===== src/rtl/pll_rst_seq_pkg.sv =====
`default_nettype none
// =====================================================================
// Package : pll_rst_seq_pkg
// Desc    : Shared state encodings and retry-counter helpers
// Rev     : 1.0
// =====================================================================
package pll_rst_seq_pkg;

    typedef enum logic [1:0] {
        ST_HOLD      = 2'd0,
        ST_WAIT_LOCK = 2'd1,
        ST_RELEASE   = 2'd2,
        ST_RUN       = 2'd3
    } state_e;

    localparam int c_RETRY_W = 8;

    function automatic logic [c_RETRY_W-1:0] sat_inc(input logic [c_RETRY_W-1:0] v);
        return (v == '1) ? v : v + c_RETRY_W'(1);
    endfunction

endpackage
`default_nettype wire


===== src/rtl/pll_rst_seq_lock_filter.sv =====
`default_nettype none
// =====================================================================
// Module : pll_rst_seq_lock_filter
// Desc   : Lock synchroniser with acceptance and loss debounce counters
// Rev    : 1.0
// =====================================================================
module pll_rst_seq_lock_filter
    import pll_rst_seq_pkg::*;
#(
    parameter int LOCK_FILT = 16,
    parameter int LOSS_FILT = 4
) (
    input  logic I_clk,
    input  logic I_rst,
    input  logic I_clear,
    input  logic I_pll_lock,
    output logic O_lock_ok,
    output logic O_lock_lost
);

    localparam int c_ACC_W  = $clog2(LOCK_FILT) + 1;
    localparam int c_LOSS_W = $clog2(LOSS_FILT) + 1;
    localparam logic [c_ACC_W-1:0]  c_ACC_LAST  = c_ACC_W'(LOCK_FILT - 1);
    localparam logic [c_LOSS_W-1:0] c_LOSS_LAST = c_LOSS_W'(LOSS_FILT - 1);

    logic [1:0]          r_sync;
    logic [c_ACC_W-1:0]  r_acc_cnt;
    logic [c_LOSS_W-1:0] r_loss_cnt;
    logic                w_synced;

    assign w_synced = r_sync[1];

    // Counters saturate one short of the threshold; the qualifying sample completes the run.
    assign O_lock_ok   = w_synced  && (r_acc_cnt  == c_ACC_LAST);
    assign O_lock_lost = !w_synced && (r_loss_cnt == c_LOSS_LAST);

    always_ff @(posedge I_clk) begin
        if (I_rst) begin
            r_sync     <= 2'b00;
            r_acc_cnt  <= '0;
            r_loss_cnt <= '0;
        end else begin
            r_sync <= {r_sync[0], I_pll_lock};

            if (I_clear || !w_synced)
                r_acc_cnt <= '0;
            else if (r_acc_cnt != c_ACC_LAST)
                r_acc_cnt <= r_acc_cnt + c_ACC_W'(1);

            if (I_clear || w_synced)
                r_loss_cnt <= '0;
            else if (r_loss_cnt != c_LOSS_LAST)
                r_loss_cnt <= r_loss_cnt + c_LOSS_W'(1);
        end
    end

endmodule
`default_nettype wire


===== src/rtl/pll_rst_seq.sv =====
`default_nettype none
// =====================================================================
// Module : pll_rst_seq
// Desc   : PLL reset/lock sequencer with retry and staggered channel resets
// Rev    : 1.0
// =====================================================================
module pll_rst_seq
    import pll_rst_seq_pkg::*;
#(
    parameter int N_CH         = 2,
    parameter int RST_HOLD     = 200,
    parameter int LOCK_FILT    = 16,
    parameter int LOSS_FILT    = 4,
    parameter int LOCK_TIMEOUT = 4096,
    parameter int CH_GAP       = 8
) (
    input  logic                 I_clk,
    input  logic                 I_rst,
    input  logic                 I_pll_lock,
    input  logic                 I_force_rst,
    output logic                 O_pll_rst,
    output logic [N_CH-1:0]      O_ch_rst,
    output logic                 O_locked,
    output logic                 O_timeout,
    output logic [c_RETRY_W-1:0] O_retry_cnt,
    output logic [1:0]           O_state
);

    localparam int c_HOLD_W = $clog2(RST_HOLD) + 1;
    localparam int c_TO_W   = $clog2(LOCK_TIMEOUT) + 1;
    localparam int c_REL_W  = $clog2(CH_GAP * N_CH) + 1;
    localparam logic [c_HOLD_W-1:0] c_HOLD_LAST = c_HOLD_W'(RST_HOLD - 1);
    localparam logic [c_TO_W-1:0]   c_TO_LAST   = c_TO_W'(LOCK_TIMEOUT - 1);
    localparam logic [c_REL_W-1:0]  c_REL_LAST  = c_REL_W'(CH_GAP * N_CH - 1);

    state_e                 r_state;
    logic                   r_pll_rst;
    logic [N_CH-1:0]        r_ch_rst;
    logic                   r_locked;
    logic                   r_timeout;
    logic [c_RETRY_W-1:0]   r_retry;
    logic [c_HOLD_W-1:0]    r_hold_cnt;
    logic [c_TO_W-1:0]      r_to_cnt;
    logic [c_REL_W-1:0]     r_rel_cnt;

    logic w_lock_ok;
    logic w_lock_lost;
    logic w_filt_clear;
    logic w_go_hold;
    logic w_bump_retry;
    logic w_timeout;

    assign w_filt_clear = (r_state == ST_HOLD);

    pll_rst_seq_lock_filter #(
        .LOCK_FILT (LOCK_FILT),
        .LOSS_FILT (LOSS_FILT)
    ) u_lock_filter (
        .I_clk       (I_clk),
        .I_rst       (I_rst),
        .I_clear     (w_filt_clear),
        .I_pll_lock  (I_pll_lock),
        .O_lock_ok   (w_lock_ok),
        .O_lock_lost (w_lock_lost)
    );

    // Force outranks loss/timeout and never counts as a retry; lock acceptance beats timeout.
    always_comb begin
        w_go_hold    = 1'b0;
        w_bump_retry = 1'b0;
        w_timeout    = 1'b0;
        if (I_force_rst) begin
            w_go_hold = 1'b1;
        end else begin
            case (r_state)
                ST_WAIT_LOCK: begin
                    if (!w_lock_ok && (r_to_cnt == c_TO_LAST)) begin
                        w_go_hold    = 1'b1;
                        w_bump_retry = 1'b1;
                        w_timeout    = 1'b1;
                    end
                end
                ST_RELEASE, ST_RUN: begin
                    if (w_lock_lost) begin
                        w_go_hold    = 1'b1;
                        w_bump_retry = 1'b1;
                    end
                end
                default: ;
            endcase
        end
    end

    always_ff @(posedge I_clk) begin
        if (I_rst) begin
            r_state    <= ST_HOLD;
            r_pll_rst  <= 1'b1;
            r_ch_rst   <= '1;
            r_locked   <= 1'b0;
            r_timeout  <= 1'b0;
            r_retry    <= '0;
            r_hold_cnt <= '0;
            r_to_cnt   <= '0;
            r_rel_cnt  <= '0;
        end else begin
            r_timeout <= w_timeout;
            if (w_bump_retry)
                r_retry <= sat_inc(r_retry);

            if (w_go_hold) begin
                r_state    <= ST_HOLD;
                r_pll_rst  <= 1'b1;
                r_ch_rst   <= '1;
                r_locked   <= 1'b0;
                r_hold_cnt <= '0;
            end else begin
                case (r_state)
                    ST_HOLD: begin
                        if (r_hold_cnt == c_HOLD_LAST) begin
                            r_state   <= ST_WAIT_LOCK;
                            r_pll_rst <= 1'b0;
                            r_to_cnt  <= '0;
                        end else begin
                            r_hold_cnt <= r_hold_cnt + c_HOLD_W'(1);
                        end
                    end
                    ST_WAIT_LOCK: begin
                        if (w_lock_ok) begin
                            r_state   <= ST_RELEASE;
                            r_rel_cnt <= '0;
                        end else begin
                            r_to_cnt <= r_to_cnt + c_TO_W'(1);
                        end
                    end
                    ST_RELEASE: begin
                        r_rel_cnt <= r_rel_cnt + c_REL_W'(1);
                        for (int k = 0; k < N_CH; k++) begin
                            if (r_rel_cnt == c_REL_W'(CH_GAP * (k + 1) - 1))
                                r_ch_rst[k] <= 1'b0;
                        end
                        if (r_rel_cnt == c_REL_LAST) begin
                            r_state  <= ST_RUN;
                            r_locked <= 1'b1;
                        end
                    end
                    default: ;
                endcase
            end
        end
    end

    assign O_pll_rst   = r_pll_rst;
    assign O_ch_rst    = r_ch_rst;
    assign O_locked    = r_locked;
    assign O_timeout   = r_timeout;
    assign O_retry_cnt = r_retry;
    assign O_state     = r_state;

endmodule
`default_nettype wire


===== config.mk =====
export PLATFORM = ihp-sg13g2
export DESIGN_NAME = pll_rst_seq
export DESIGN_NICKNAME = d
export VERILOG_FILES = /design/src/rtl/pll_rst_seq_pkg.sv /design/src/rtl/pll_rst_seq_lock_filter.sv /design/src/rtl/pll_rst_seq.sv
export SDC_FILE = /design/constraint.sdc
export NUM_CORES = 1
export LEC_CHECK = 0
export ABC_AREA = 1
export BUFFER_PORTS_ARGS = -buffer_cell sg13g2_buf_2
export CELL_PAD_IN_SITES_DETAIL_PLACEMENT = 1
export CELL_PAD_IN_SITES_GLOBAL_PLACEMENT = 2
export CORE_MARGIN = 25
export CORE_UTILIZATION = 36
export CTS_BUF_LIST = sg13g2_buf_4 sg13g2_buf_8
export DETAILED_ROUTE_END_ITERATION = 10
export PLACE_DENSITY = 0.75
export SLEW_MARGIN = 30
export SYNTH_ARGS = -nofsm -noshare
export SYNTH_HDL_FRONTEND = slang
export SYNTH_SLANG_ARGS = --single-unit

===== constraint.sdc =====
create_clock -name I_clk -period 1.5 [get_ports I_clk]
set_input_delay 0.075 -clock I_clk [delete_from_list [all_inputs] [get_ports I_clk]]
set_output_delay 0.075 -clock I_clk [all_outputs]
set_load 0.05 [all_outputs]

==> summary.md <==
| Metric | Value |
|---|---|
| DRT antenna net count | 0 |
| Worst Path Buf+Inv | 3 |
| Psw | 0.000351 W |
| Hold_sp | I_force_rst |
| RSZ-0062 raised after global routing | true |
| Max-Cap Viols | 0 |
| Slew of the pin with the lowest slew margin | 0.241 ns |
| CP Data Arrival Time | 1.62 ns |
| Sink Count | 52 |
| Overflow left after global routing | 0 |
| Largest net degree at the start of global routing | 9 |
| H-tree level count | 3 |
| Hold Crit Depth | 4 |
| Min-Delay Endpoint | O_retry_cnt[7] |
| CP peak stage delay | 0.20 ns |
| Int Pwr | 0.00211 W |
| Worst ir drop on vdd | 4910 uV |
| HP Class | input pin to flop |
| Vias in the first global route | 2559 |
| TritonCTS clock tree | done |
| Via count | 2297 |
| Clk_skew | 0.00547 ns |
| Min Tclk post-route | 1.51 ns |
| DR iter-0 viols | 80 |
| Area contributors post-synth | dfrbpq_1 52%, nand2_1 9.1%, a21oi_1 8.4% |
| Reg-to-reg endpoint | O_retry_cnt[0] |
| Longest Clk Path Bufs | 2 |
| CP endpoint kind | flop |
| Metal3 Wirelength | 3760 um |
| Power share of the combinational group | 0.023 |
| Max-fanout violation count | 0 |
| Drt pass-1 iters | 4 |
| Slowest stage cell, crit path | dfrbpq_2 |
| Crit path required time | 1.61 ns |
| Average size of a mapped cell | 14.5 um2 |
| Vias/cell | 4.91 |
| First-pass GRT wire length | 14900 um |
| Pleak | 402 nW |
| Switching portion of total power | 0.143 |
| Critical-path maximum fanout | 6 |
| Core ar. | 13100 um2 |
| Antenna diode count | 0 |
| Worst Setup Start Kind | flop |
| Cell row count | 30 |
| Final worst slack | -0.00655 ns |
| R2R Setup Slk | -0.007 ns |
| Clock power frac | 0.220 |
| Fin. Hold Viols | 0 |
| Yosys cell types | 26 |
| Die Ht | 166 um |
| Slew headroom | 0.904 |
| Part of the power in registers | 0.757 |
| Synth Register Bits | 52 |
| Fin Setup TNS | -0.00953 ns |
| CP delay by family, top | simple AND/OR/NAND/NOR gates |
| Gate Count Post-Synth | 337 |
| Die footprint | 27700 um2 |
| GRT Total Usage | 0.0452 |
| Layout Nets | 470 |
| Fmax | 664 MHz |
| DRT Metal2 WL | 5070 um |
| Fraction of layout instances using a drive strength above 1 | 0.199 |
| Critical path class | flop to flop |
| Initial Util | 0.372 |
| Dpl hpwl | 6530 um |
| Clock Latency Late Sink | 0.24 ns |
| Gpl congestion | 0.465 |
| Fillers | 964 |
| Port Buffers | 18 |
| Max-slew violations | 0 |
| Layout area overhead | 29.5% |
| DR WL/cell | 19.0 um |
| Cell Area, Synth | 4880 um2 |
| # DRC | 0 |
| Root buf cell | buf_4 |
| Clock slew at reported path FFs | 0.05 ns |
| Area leader, netlist | dfrbpq_1 |
| Footprint of the multi-input gates | 2150 um2 |
| Launching point of the worst reg2reg path | r_to_cnt[1] |
| Tap cells | 0 |
| Post-synth top area share | 0.522 |
| Sequential element share of the synthesized area | 0.522 |
| Metal4 wire len | 50 um |
| P per Cell Area | 389 nW/um2 |
| Final Setup Violations | 2 |
| Cells on worst reg2reg path | 14 |
| Period utilisation layout | 1.00 |
| Number of I/O pins | 19 |
| Die width | 166 um |
| Initial antenna violation count | 0 |
| Violated checks | negative setup slack |
| TritonCTS buffer count | 9 |
| Status | complete, but fails checks |
| Syn. warnings | 1 |
| Total wire length | 8880 um |
| Register Area | 2550 um2 |
| Worst slack after detailed placement | -0.115 ns |
| Crit-path cells | nand2_2, nor3_2, nand4_1, nor3_2, nand3_1, nor2b_1, nand3_1, buf_2, nand2_2, nand2_2, buf_8, inv_8, nor2_2, nor3_2 |
## worst max path at each step
stage,depth (start not counted),slack [ns],startpoint,end
after floorplan,13,-0.02,r_to_cnt[1],r_to_cnt[7]
after global placement,12,-0.02,r_to_cnt[1],O_retry_cnt[3]
after detailed placement,12,-0.11,u_lock_filter.r_acc_cnt[1],r_rel_cnt[4]
after CTS,14,-0.03,r_to_cnt[1],O_retry_cnt[1]
after global routing,14,-0.17,r_to_cnt[2],O_retry_cnt[1]
final,14,-0.007,r_to_cnt[1],O_retry_cnt[0]
## stage by stage
step | total power [W] | area [um2] | utilization | hold WS (ns) | cells
floorplan | 0.00192 | 5280 | - | 0.134 | 388
global placement | 0.00193 | 5650 | 0.430 | 0.229 | 435
detailed placement | 0.00193 | 5650 | 0.430 | 0.233 | 435
CTS | 0.00249 | 6160 | 0.470 | 0.0956 | 468
global route | 0.00256 | 6330 | 0.482 | 0.135 | 468
finish | 0.00246 | 6330 | 0.482 | 0.129 | 468
## cell type report
class	instances	area share
tie cells	52	0.0597
clock inverters	4	0.00344
repair buffers	76	0.128
inverters	50	0.0453
multi-input cells	225	0.339
flip-flops and latches	52	0.403
clock buffers	9	0.0207
## cell usage in the layout (no fill, tap or decap)
cell	netlist	layout
a21o_1	4	4
a21oi_1	45	36
a21oi_2	0	9
and2_1	1	1
and3_1	1	1
buf_1	4	41
buf_16	0	2
buf_2	2	23
buf_4	0	9
buf_8	3	7
dfrbpq_1	52	50
dfrbpq_2	0	2
dlygate4sd3_1	0	3
inv_1	48	52
inv_2	1	1
inv_8	0	1
nand2_1	61	52
nand2_2	3	12
nand2b_1	3	3
nand3_1	7	7
nand3b_1	1	1
nand4_1	6	6
nor2_1	52	41
nor2_2	0	11
nor2b_1	6	6
nor2b_2	1	1
nor3_1	18	5
nor3_2	2	15
o21ai_1	7	7
tiehi	1	52
xnor2_1	6	6
xor2_1	1	1
## cells by family (layout without fill, tap and decap cells)
kind of cell	count (synthesis)	count (layout)	share of synthesized area
simple gates	162	162	0.268
buf+inv	59	139	0.0814
other cells	1	52	0.00149
xor+xnor	7	7	0.0208
compound gates	56	56	0.107
flops	52	52	0.522
## power groups by stage
| stage | clock [W] | combinational (W) | sequential (W) |
|---|---|---|---|
| finish | 0.000540 | 0.0000571 | 0.00186 |
| detailed placement | 0 | 0.0000424 | 0.00189 |
| floorplan | 0 | 0.0000295 | 0.00189 |
| CTS | 0.000580 | 0.0000472 | 0.00186 |
| global route | 0.000635 | 0.0000660 | 0.00186 |
| global placement | 0 | 0.0000426 | 0.00189 |
## Yosys cell counts
master and n:
buf_8 3, xnor2_1 6, nor2_1 52, buf_2 2, and2_1 1, inv_1 48, nor2b_1 6, nand4_1 6
tiehi 1, a21o_1 4, xor2_1 1, nor3_2 2, nand2_2 3, buf_1 4, inv_2 1, nand3_1 7
nand2b_1 3, nor2b_2 1, nand3b_1 1, a21oi_1 45, nor3_1 18, o21ai_1 7, inv_4 1, dfrbpq_1 52
nand2_1 61, and3_1 1
## registers in the layout, indices dropped and copies added (netlist names)
signal / flops
r_to_cnt: 13
r_hold_cnt: 9
O_retry_cnt: 8
r_rel_cnt: 5
u_lock_filter.r_acc_cnt: 5
u_lock_filter.r_loss_cnt: 3
O_ch_rst: 2
O_state: 2
u_lock_filter.r_sync: 2
O_locked: 1
O_pll_rst: 1
O_timeout: 1
## routing by layer
metal / vias to the layer above / GRT usage / share of wire
Metal5: - / 0 / 0
Metal4: 0 / 0 / 0.0056
Metal3: 15 / 0.0725 / 0.42
Metal2: 966 / 0.113 / 0.57
Metal1: 1316 / - / -
## tightest hold or removal path, delay by kind of cell
| family | cells | cell delay (ns) |
|---|---|---|
| and+or+nand+nor | 1 | 0.06 |
| buffers and inverters | 2 | 0.14 |
| AOI/OAI and AO/OA | 1 | 0.05 |
## what timing repair did
action | in CTS | in global routing
setup buffers | 18 | 5
pin swaps | 15 | 7
gates resized for setup | 25 | 32
endpoints found under the setup margin | 30 | 42
cloned | 0 | 0
hold endpoints to repair | 3 | 0
hold buffers | 3 | 0
(Power assumes the default switching activity.)
